File: src/rtl/decode_ibuf.sv
`default_nettype none
// =============================================================================
// Module  : decode_ibuf
// Brief   : In-order instruction queue between the fetch->decode register and
//           the decoder; captures each FD bundle once, drops all on redirect.
// Revision: 1.0  initial release
// =============================================================================
module decode_ibuf #(
  parameter  int DEPTH       = 4,
  parameter  int INSTR_WIDTH = 32,
  parameter  int PC_WIDTH    = 32,
  parameter  int HIST_WIDTH  = 8,
  localparam int META_W      = HIST_WIDTH + 7,
  localparam int CNT_W       = $clog2(DEPTH) + 1
) (
  input  logic                   clk_i,
  input  logic                   rst,
  input  logic                   flush_i,
  input  logic                   fd_valid_i,
  input  logic                   fetch_ready_i,
  input  logic [INSTR_WIDTH-1:0] fd_instr_i,
  input  logic [PC_WIDTH-1:0]    fd_pc_i,
  input  logic [PC_WIDTH-1:0]    fd_npc_i,
  input  logic [META_W-1:0]      fd_meta_i,
  output logic                   decode_allow_in_o,
  input  logic                   d_ready_i,
  output logic                   d_valid_o,
  output logic [INSTR_WIDTH-1:0] d_instr_o,
  output logic [PC_WIDTH-1:0]    d_pc_o,
  output logic [PC_WIDTH-1:0]    d_npc_o,
  output logic [META_W-1:0]      d_meta_o,
  output logic [CNT_W-1:0]       ibuf_count_o
);

  localparam int PTR_W   = $clog2(DEPTH);
  localparam int ENTRY_W = INSTR_WIDTH + 2 * PC_WIDTH + META_W;

  logic [ENTRY_W-1:0] r_mem [DEPTH];
  logic [PTR_W-1:0]   r_wr_ptr;
  logic [PTR_W-1:0]   r_rd_ptr;
  logic [CNT_W-1:0]   r_count;
  logic               r_fd_new;

  logic               w_push;
  logic               w_pop;
  logic               w_valid;
  logic [CNT_W-1:0]   w_count_plus;
  logic [ENTRY_W-1:0] w_head;

  // An FD bundle is only a push candidate in the first cycle after it loads.
  assign w_push       = fd_valid_i & r_fd_new & ~flush_i;
  assign w_valid      = (r_count != '0);
  assign w_pop        = w_valid & d_ready_i & ~flush_i;
  // Room is reserved for the bundle pushed this cycle, so no decoder dependence.
  assign w_count_plus = r_count + CNT_W'(w_push);
  assign decode_allow_in_o = (w_count_plus < CNT_W'(DEPTH));

  always_ff @(posedge clk_i) begin
    if (rst || flush_i) begin
      r_wr_ptr <= '0;
      r_rd_ptr <= '0;
      r_count  <= '0;
      r_fd_new <= 1'b0;
    end else begin
      r_fd_new <= decode_allow_in_o & fetch_ready_i;
      if (w_push) r_wr_ptr <= r_wr_ptr + PTR_W'(1);
      if (w_pop)  r_rd_ptr <= r_rd_ptr + PTR_W'(1);
      r_count <= r_count + CNT_W'(w_push) - CNT_W'(w_pop);
    end
  end

  always_ff @(posedge clk_i) begin
    if (w_push && !rst) begin
      r_mem[r_wr_ptr] <= {fd_instr_i, fd_pc_i, fd_npc_i, fd_meta_i};
    end
  end

  always_ff @(posedge clk_i) begin
    if (!rst) begin
      assert (!(w_push && (r_count == CNT_W'(DEPTH))));
      assert (!(w_pop && (r_count == '0)));
    end
  end

  assign w_head       = r_mem[r_rd_ptr];
  assign d_valid_o    = w_valid;
  assign ibuf_count_o = r_count;
  assign {d_instr_o, d_pc_o, d_npc_o, d_meta_o} = w_valid ? w_head : '0;

endmodule
`default_nettype wire
File: config.mk
export PLATFORM = ihp-sg13g2
export DESIGN_NAME = decode_ibuf
export DESIGN_NICKNAME = d
export VERILOG_FILES = /design/src/rtl/decode_ibuf.sv
export SDC_FILE = /design/constraint.sdc
export NUM_CORES = 1
export LEC_CHECK = 0
export BUFFER_PORTS_ARGS = -buffer_cell sg13g2_buf_2
export CORE_MARGIN = 25
export CORE_UTILIZATION = 40
export DETAILED_ROUTE_END_ITERATION = 12
export GPL_TIMING_DRIVEN = 1
export SLEW_MARGIN = 20
export SYNTH_ARGS = -nofsm -noshare
export SYNTH_HDL_FRONTEND = slang
export SYNTH_SLANG_ARGS = --single-unit
export TNS_END_PERCENT = 30
File: constraint.sdc
create_clock -name clk_i -period 1.1 [get_ports clk_i]
set_input_delay 0.11 -clock clk_i [delete_from_list [all_inputs] [get_ports clk_i]]
set_output_delay 0.11 -clock clk_i [all_outputs]
set_load 0.005 [all_outputs]
Yosys cells after proc, flatten, opt, wreduce, memory -nomap -nowiden
Memories as Yosys holds them, arrays and structs flattened. A register that Yosys moved wholly into a read port is not among the register bits.
Index checks and enable logic that the tools add are counted.
Widths: inputs -> output; s select.
- register bits: 8
- bits in writable memories: 444
- logic and storage cells: 25
- memories kept: 1
- memory list (memory ; words ; width ; read ports ; clocked after memory_dff ; wr ports ; RTL line ; source):
    r_mem ; 4 ; 111 ; 1 ; 1 ; 1 ; 38 ; logic [ENTRY_W-1:0] r_mem [DEPTH];
- $add $sub $neg: 4
- magnitude comparators: 1
- muxes and demuxes: 5
- bitwise gates (word level): 6
- reduce and logical (&&, ||, !) cells: 4
- operators by type and width (kind ; number):
    $mux 111 ; 1
    $and 1x1->1 ; 5
    $add 2x1->2 const B ; 2
    $mux 2 ; 2
    $add 3x1->3 ; 1
    $lt 3x3->1 const B ; 1
    $reduce_bool 3->1 ; 1
    $sub 3x1->3 ; 1
    $mux 1 ; 2
    $logic_and 1x1->1 ; 1
    $logic_not 1->1 ; 1
    $logic_or 1x1->1 ; 1
    $not 1->1 ; 1

Longest topological paths before layout
Gate-level depths: netlist (run 1).
- depth in word-level cells: 5
- gate-level depth with buffers: 8

Worst setup path after synthesis (run 1)
Ideal clock, no wire load.
- path kind: input to register
- start: input port flush_i
- end: memory r_mem[3][100] (netlist name)
- library setup time: 0.118 ns
- arrival time: 0.906 ns
- slack: 0.076 ns
- stages: 8
- path buffers: 5
- cells stage by stage: or2_1 > buf_4 > buf_8 > or4_1 > buf_4 > buf_8 > buf_8 > mux2_1
- cells in the longest elaborated chain, start to end: 5
- RTL lines (what ; RTL line ; source):
    start, declared ; 18 ; input logic flush_i,
    $not 1->1 ; 51 ; assign w_push = fd_valid_i & r_fd_new & ~flush_i;
    $and 1x1->1 ; 51 ;
    $logic_and 1x1->1 ; 73 ; if (w_push && !rst) begin
    $mux 1 ; 73 ;
    $mux 1 (not written as such) ; 74 ; r_mem[r_wr_ptr] <= {fd_instr_i, fd_pc_i, fd_npc_i, fd_meta_i};
    end, declared ; 38 ;
No other way between the ends.

==> impl_metrics.ini, run 1 <==
[run_status]
status = complete, but fails checks
violations = max-fanout violations, negative setup slack

[synthesis]
synth-seq-area-share_pct = 59.4
muxShareOfSynthArea_pct = 32.8
syn_inst = 1261
synth_compound_area_share_pct = 0.116
synth_comb_area_leader = multiplexers
synth.most_common_cell = dfrbpq_1
synth-simple-area-share_pct = 3.45
synthesis.area_um2 = 37500
syn_area_per_cell_um2 = 29.7
yosys_warnings = 1
ys_ff_latch = 454
synth_common_cells = dfrbpq_1, mux2_1, and2_1, mux4_1, buf_8
synth-xor-area-share_pct = 0.271
synth_area_leaders = dfrbpq_1, mux2_1, mux4_1
ys_types = 28
yosysTopAreaCell = dfrbpq_1
synth_top_area_share_pct = 59.4
synth_ff_type = dfrbpq_1

[timing]
whs_ns = 0.0690
finalSetupViolations = 500
rsz0062_at_grt = true
setup_ws_ns = -0.260
tightest_slew_ns = 0.291
slew_headroom_pct = 88.4
fin_crit_ns = 1.36
drv_fanout = 1
slew_viol_final = 0
fmax_ghz = 0.736
finalClockSkew_ns = 0.0192
finalCritPeriodShare_pct = 124
final-hold-violation-count = 0

[clock_network]
numCtsBuffers = 74
cts_tree = done
cts-root-buf = buf_16
h-tree-depth = 4
path_clk_slew_ns = 0.02
cts_sinks = 454
clock_latency_ns = 0.34
clockBufferDepth = 3

[setup_path]
crit_path_cell_trace = buf_16 > buf_16 > buf_16 > mux4_1 > and2_1 > buf_2
reg2reg_from = r_fd_new
cp-end-kind = primary output
timing.rr.end = r_mem[3][88]
crit_end = d_npc_o[25]
worstSetupPathType = reg -> out
regToRegSetupSlack_ns = -0.15
critPathMaxFanout = 8
critPathLaunchType = flip-flop
r2r_cells = 8
cp_common_cell = buf_16
cp.arrival_ns = 1.25
critPathSlowestCell = dfrbpq_2
required_ns = 0.99
critPathMaxStageDelay_ns = 0.23

[finish]
instances_no_fill = 2269
antenna_cells = 0
drive_above_1_share_pct = 23.3
nets = 2380
fill_cells = 4317
final_util_pct = 57.8
synthToLayoutAreaGrowth_pct = 42.4

[power]
p_leak_nw = 2990
swShare_pct = 14.8
switchingPower_mw = 6.16
irDropWorstVdd_v = 0.00950
clkPwrFrac_pct = 37.9
internal_power_mw = 35.5
p_per_area_nw_per_um2 = 782
combPwrFrac_pct = 5.1
pwr-share-seq_pct = 57.0

[hold_path]
worstHoldPathType = in -> reg

[die]
die_area_um2 = 127000
die_w_um = 356
rows = 80
boundaryPins = 233
die_h_um = 356
start_util_pct = 40.6
design.core.area_um2 = 92300
num_tap_cells = 0

[global_route]
grt_antenna_before_repair = 0
grtUsageTotal_pct = 7.48
grt_pass1_vias = 14600
grt_pass1_wl_um = 109000
overflow = 0
grt_max_degree = 17

[detailed_routing]
ant_nets = 0
drt_iter0_markers = 387
first_pass_iters = 4
drt-total-wl_um = 73200
wl_per_cell_um = 32.3
vias = 12300
drcViolationCount = 0
vias_per_cell = 5.43

[place]
port_buffers = 232
placed_cells = 2040
routabilityCongestion = 0.558
hpwl_um = 54400

[job]
cap_violations = 0
per-stage QoR:
stage	cell area, um2	power (mW)	setup TNS [ns]	worst slack (ns)
5_1_grt	53300	42.8	-62.92	-0.333
3_3_place_gp	44900	25.7	-42.71	-0.162
6_report	53300	41.7	-43.98	-0.260
4_1_cts	52200	41.9	-45.61	-0.301
2_1_floorplan	40700	25.1	0	0.0758
3_5_place_dp	44900	25.7	-59.80	-0.236
sequential cells by signal (all words and copies together), names as in the netlist, named ones only:
name and flops:
r_fd_new 1, r_mem 444, r_rd_ptr 2, r_wr_ptr 2, ibuf_count_o 3
cells in the final DEF (no fill, tap or decap), drive strengths merged, types with 2 or more instances in the layout:
master,netlist,routed
inv,4,5
a21o,2,2
mux2,444,444
dfrbpq,454,454
buf,97,539
nor4,3,3
or4,2,2
and2,111,111
mux4,111,111
xor2,2,2
dlygate4sd3,0,112
nor2,8,8
nand3,4,4
nand2,2,2
a21oi,2,2
or3,2,2
xnor2,5,5
nand4,2,2
tiehi,1,454
critical path: cells and delay by family (launching register included):
| kind | cells | cell delay (ns) |
|---|---|---|
| flops | 1 | 0.23 |
| mux | 1 | 0.23 |
| buf+inv | 4 | 0.37 |
| simple gates | 1 | 0.10 |
final cells by class:
type / instances / area [um2] / area share [%]
Sequential cell: 454 / 22300 / 41.7
Multi-Input combinational cell: 705 / 13800 / 25.8
Timing Repair Buffer: 570 / 10300 / 19.4
Clock buffer: 81 / 3670 / 6.89
Tie cell: 454 / 3290 / 6.18
Inverter: 4 / 21.8 / 0.0408
Clock inverter: 1 / 7.26 / 0.0136
layer usage:
| metal | wire length [um] | global-route usage, % | share of wire, % |
|---|---|---|---|
| Metal2 | 34900 | 15.8 | 48 |
| Metal3 | 38000 | 14.2 | 52 |
| Metal4 | 240 | 0 | 0.33 |
| Metal5 | 0 | 0 | 0 |
worst min-delay path by stage:
stage	from	endpoint	slack, ns	depth (start not counted)
finish	rst	r_fd_new	0.07	4
global route	rst	r_fd_new	0.04	4
CTS	rst	r_fd_new	0.02	4
detailed placement	fetch_ready_i	r_fd_new	0.30	2
global placement	fetch_ready_i	r_fd_new	0.30	2
floorplan	fetch_ready_i	r_fd_new	0.20	1
power groups by stage:
stage	Sequential (mW)	Combinational (mW)	Clock (mW)
floorplan	23.8	1.29	0
global placement	23.9	1.77	0
detailed placement	23.9	1.79	0
CTS	23.7	2.10	16.0
global route	23.8	2.32	16.6
finish	23.8	2.13	15.8
repair_timing:
item	CTS	global route
resized for setup	147	82
pin swaps	68	18
hold buffers	112	0
hold endpoints to repair	443	0
setup buffers	17	20
setup endpoints to repair	521	515
logic make-up (layout without fill, tap and decap cells):
kind of cell,after synthesis,count (layout)
mux,555,555
flops,454,454
simple gates,139,139
buf+inv,101,656
xor+xnor,7,7
compound gates,4,4
other cells,1,454
No activity file was read; power rests on OpenSTA's default activity.
==> run 2: changes to the inputs <==
--- a/config.mk
+++ b/config.mk
@@ -6,10 +6,13 @@
 export NUM_CORES = 1
 export LEC_CHECK = 0
 export BUFFER_PORTS_ARGS = -buffer_cell sg13g2_buf_2
+export CELL_PAD_IN_SITES_DETAIL_PLACEMENT = 0
+export CELL_PAD_IN_SITES_GLOBAL_PLACEMENT = 1
 export CORE_MARGIN = 25
 export CORE_UTILIZATION = 40
 export DETAILED_ROUTE_END_ITERATION = 12
 export GPL_TIMING_DRIVEN = 1
+export PLACE_DENSITY_LB_ADDON = 0.1
 export SLEW_MARGIN = 20
 export SYNTH_ARGS = -nofsm -noshare
 export SYNTH_HDL_FRONTEND = slang
==> impl_metrics.ini, run 2 (synthesis gave the netlist of run 1 again) <==
[run_status]
status = complete, but fails checks
violations = max-fanout violations, negative setup slack

[finish]
most-common-layout-cells = tiehi, dfrbpq_1, mux2_1
synthToLayoutAreaGrowth_pct = 40.3
largest_reg_flops = 444
postLayoutCellArea_um2 = 52600
final_common_cell = tiehi
final_util_pct = 56.9
fill_cells = 4477
antenna_cells = 0
drive_above_1_share_pct = 22.5
top_register = r_mem
nets = 2389

[die]
die_w_um = 356
num_tap_cells = 0
boundaryPins = 233
die_area_um2 = 127000
start_util_pct = 40.6
design.core.area_um2 = 92300
die_h_um = 356
rows = 80

[global_route]
grtUsagemetal3_pct = 13.4
grtUsagemetal2_pct = 15.8
grtUsageTotal_pct = 7.28
metal4_usage_pct = 0
grt_pass1_wl_um = 106000
overflow = 0
busiest_layer = Metal2
grt_pass1_vias = 14200
grt_antenna_before_repair = 0
grt_max_degree = 17

[place]
hpwl_um = 53000
port_buffers = 232
placed_area_um2 = 44700
routabilityCongestion = 0.537

[setup_path]
required_ns = 0.99
critPathMaxFanout = 8
critPathLaunchType = flip-flop
regToRegSetupSlack_ns = -0.10
critPathMaxStageDelay_ns = 0.23
cp-end-kind = primary output
cp_common_cell = buf_16
worstSetupPathType = reg -> out
critPathSlowestCell = dfrbpq_2
cp.arrival_ns = 1.25
crit_path_cell_trace = buf_16 > buf_16 > buf_16 > mux4_1 > and2_2 > buf_8

[power]
irDropWorstVdd_v = 0.0137
p_per_area_nw_per_um2 = 794
p_leak_nw = 2990

[detailed_routing]
first_pass_iters = 4
ant_nets = 0
drt_iter0_markers = 346
wl_per_cell_um = 31.3
vias = 12100
drcViolationCount = 0
drt-total-wl_um = 71200
vias_per_cell = 5.31

[clock_network]
clock_latency_ns = 0.33
cts_tree = done
numCtsBuffers = 74
h-tree-depth = 4
clockBufferDepth = 3
cts_sinks = 454
cts-root-buf = buf_16
path_clk_slew_ns = 0.02

[timing]
setup_tns_ns = -41.11
setup_ws_ns = -0.255
finalCritPeriodShare_pct = 123
drv_fanout = 1
finalClockSkew_ns = 0.00814
slew_viol_final = 0
final-hold-violation-count = 0
fmax_ghz = 0.738
tightest_slew_ns = 0.303
finalSetupViolations = 497
slew_headroom_pct = 87.9
rsz0062_at_grt = true
fin_crit_ns = 1.36

[hold_path]
worstHoldPathType = in -> reg

[job]
cap_violations = 0
## run 2: cell types whose count changed in the layout (fill, tap and decap cells not counted)
| cell | before | now |
|---|---|---|
| buf_1 | 27 | 54 |
| buf_8 | 69 | 63 |
| dfrbpq_1 | 448 | 452 |
| buf_16 | 173 | 151 |
| and2_1 | 106 | 102 |
| and2_2 | 5 | 9 |
| dfrbpq_2 | 6 | 2 |
| buf_2 | 259 | 258 |
| inv_1 | 4 | 3 |
| buf_4 | 11 | 22 |
| inv_2 | 1 | 2 |
## run 2: where the power goes
group	total, mW	switching [mW]	internal (mW)
registers	23.7	0.266	23.5
clock network	15.9	5.17	10.7
logic	2.11	0.750	1.36
total	41.7	6.19	35.5
## run 2: what timing repair did
item	4_1_cts	5_1_grt
pin swaps	72	17
setup buffers	32	23
endpoints found under the setup margin	519	543
hold buffers	112	0
endpoints found under the hold margin	442	0
gates resized for setup	105	55
## run 2: cell type report
type | instances | area (um2) | area share (%)
Sequential cell | 454 | 22200 | 42.3
Multi-Input combinational cell | 705 | 13800 | 26.2
Timing Repair Buffer | 579 | 9540 | 18.2
Clock buffer | 81 | 3670 | 6.99
Tie cell | 454 | 3290 | 6.27
Inverter | 4 | 23.6 | 0.0449
Clock inverter | 1 | 7.26 | 0.0138
## run 2: worst paths after layout
check	startpoint	endpoint	depth (start not counted)
min reg2reg	r_mem[1][52]	r_mem[1][52]	1
min	rst	r_fd_new	4
max reg2reg	r_fd_new	r_mem[2][23]	7
max	flip-flop	d_instr_o[22]	6
## run 2: routing by layer
layer,vias up,wire length [um]
Metal5,-,0
Metal4,0,49
Metal3,18,35800
Metal2,5378,35300
Metal1,6703,-
## run 2: critical path: cells and delay by family (launching register included)
kind	cells	cell delay, ns
buffers and inverters	4	0.35
DFF	1	0.23
muxes	1	0.22
and+or+nand+nor	1	0.11
## run 2: per-stage QoR
stage | hold WS [ns] | setup WS (ns) | cells | power [mW]
global placement | 0.288 | -0.201 | 2036 | 25.7
floorplan | 0.200 | 0.0758 | 1714 | 25.1
finish | 0.0630 | -0.255 | 2278 | 41.7
CTS | 0.00765 | -0.331 | 2260 | 42.0
global route | 0.0311 | -0.379 | 2278 | 42.8
detailed placement | 0.292 | -0.222 | 2036 | 25.7
==> run 3: changes to the inputs <==
==> constraint.sdc (replaced) <==
create_clock -name clk_i -period 1.1 [get_ports clk_i]
set_input_delay 0.11 -clock clk_i [delete_from_list [all_inputs] [get_ports clk_i]]
set_output_delay 0.11 -clock clk_i [all_outputs]
set_load 0.1 [all_outputs]
==> impl_metrics.ini, run 3 (synthesis gave the netlist of run 1 again) <==
[setup_path]
critPathMaxFanout = 7
r2r_cells = 15
critPathMaxStageDelay_ns = 0.25
regToRegSetupSlack_ns = -0.25
worstSetupPathType = reg -> out
reg2reg_from = r_fd_new
critPathLaunchType = flip-flop
timing.rr.end = r_wr_ptr[1]
cp-end-kind = primary output
cp_common_cell = buf_16
required_ns = 0.99
critPathSlowestCell = mux4_1
cp.arrival_ns = 1.31
crit_end = d_instr_o[0]
crit_path_cell_trace = buf_16 > buf_16 > buf_16 > mux4_1 > and2_2 > buf_16

[power]
swShare_pct = 15.0
switchingPower_mw = 6.30
combPwrFrac_pct = 5.5
pwr-share-seq_pct = 56.7
irDropWorstVdd_v = 0.0115
internal_power_mw = 35.6
p_per_area_nw_per_um2 = 736
clkPwrFrac_pct = 37.9
p_leak_nw = 2880

[finish]
drive_above_1_share_pct = 27.3
final_common_cell = tiehi
top_register = r_mem
largest_reg_flops = 444
fill_cells = 4134
antenna_cells = 0
nets = 2385
synthToLayoutAreaGrowth_pct = 52.0
postLayoutCellArea_um2 = 56900
most-common-layout-cells = tiehi, dfrbpq_1, mux2_1

[hold_path]
worstHoldPathType = in -> reg

[clock_network]
path_clk_slew_ns = 0.03
cts-root-buf = buf_16
clock_latency_ns = 0.33
clockBufferDepth = 3
h-tree-depth = 4
cts_tree = done
numCtsBuffers = 74
cts_sinks = 454

[place]
port_buffers = 232
hpwl_um = 54600
routabilityCongestion = 0.529
placed_area_um2 = 49500
dpl_worst_slack_ns = -0.350

[die]
start_util_pct = 40.6
die_h_um = 356
die_area_um2 = 127000
design.core.area_um2 = 92300
rows = 80
boundaryPins = 233
num_tap_cells = 0
die_w_um = 356

[detailed_routing]
drt_iter0_markers = 370
drcViolationCount = 0
vias = 12200
wl_per_cell_um = 31.9
routed.top_layer = Metal4
vias_per_cell = 5.37
ant_nets = 0
wl_metal2_um = 35900
drt-total-wl_um = 72500
wl_metal4_um = 157
first_pass_iters = 4
dr_wl_metal3_um = 36400

[global_route]
overflow = 0
grtUsageTotal_pct = 7.46
grt_pass1_vias = 14400
grt_max_degree = 17
grt_pass1_wl_um = 109000
grt_antenna_before_repair = 0

[timing]
rsz0062_at_grt = true
drv_fanout = 1
slew_headroom_pct = 89.2
setup_ws_ns = -0.315
finalCritPeriodShare_pct = 129
slew_viol_final = 0
tightest_slew_ns = 0.270
fmax_ghz = 0.707
finalClockSkew_ns = 0.00619
fin_crit_ns = 1.42
final-hold-violation-count = 0
finalSetupViolations = 522

[run_status]
violations = max-fanout violations, negative setup slack
status = complete, but fails checks

[job]
cap_violations = 0
run 3: cell types whose count changed in the layout (fill, tap and decap cells not counted), moves of 2 or more:
cell	change
and2_1	-102
buf_8	+4
dfrbpq_2	+5
buf_16	+116
dfrbpq_1	-5
buf_4	-9
buf_2	-112
and2_2	+102
buf_1	-2
run 3: cell type report:
cell class | count | area [um2] | area share (%)
Clock buffer | 81 | 3670 | 6.45
Inverter | 4 | 29.0 | 0.0510
Timing Repair Buffer | 575 | 13700 | 24.1
Sequential cell | 454 | 22300 | 39.1
Clock inverter | 1 | 7.26 | 0.0127
Multi-Input combinational cell | 705 | 14000 | 24.5
Tie cell | 454 | 3290 | 5.79
run 3: power by group through the flow:
stage               clock [mW]  sequential, mW  combinational (mW)
floorplan                    0            23.8                1.37
global placement             0            23.9                1.97
detailed placement           0            23.9                1.98
CTS                       16.1            23.7                2.29
global route              16.7            23.8                2.50
finish                    15.9            23.7                2.30
run 3: repair_timing:
action,4_1_cts,5_1_grt
hold endpoints to repair,439,0
hold buffers,111,0
pin swaps,70,24
endpoints found under the setup margin,507,532
resized for setup,125,71
setup buffers,26,22
run 3: worst max-delay path, delay by kind of cell (launching register included):
| family | cells | cell delay [ns] |
|---|---|---|
| buffers and inverters | 4 | 0.37 |
| flip-flops | 1 | 0.23 |
| multiplexers | 1 | 0.25 |
| AND/OR/NAND/NOR | 1 | 0.12 |
run 3: worst min-delay path by stage:
stage / from / end / depth (start not counted)
floorplan: fetch_ready_i / r_fd_new / 1
global placement: fetch_ready_i / r_fd_new / 2
detailed placement: fetch_ready_i / r_fd_new / 2
CTS: fd_meta_i[11] / r_mem[0][11] / 2
global route: fd_meta_i[11] / r_mem[0][11] / 2
finish: fd_meta_i[11] / r_mem[2][11] / 2
run 3: metrics by stage:
stage | hold slack, ns | util [%] | TNS, ns | instances | power, mW
after floorplan | 0.206 | - | -15.05 | 1714 | 25.2
after CTS | 0.00570 | 60.6 | -49.07 | 2259 | 42.1
after global placement | 0.285 | 53.6 | -66.91 | 2040 | 25.9
after detailed placement | 0.291 | 53.6 | -68.20 | 2040 | 25.9
final | 0.0426 | 61.7 | -58.92 | 2274 | 41.9
after global routing | 0.00313 | 61.7 | -99.35 | 2274 | 43.0
run 3: routing by layer:
metal	GRT usage (%)	vias to the layer above
Metal5	0	-
Metal4	0	0
Metal3	13.7	27
Metal1	-	6683
Metal2	16.4	5508
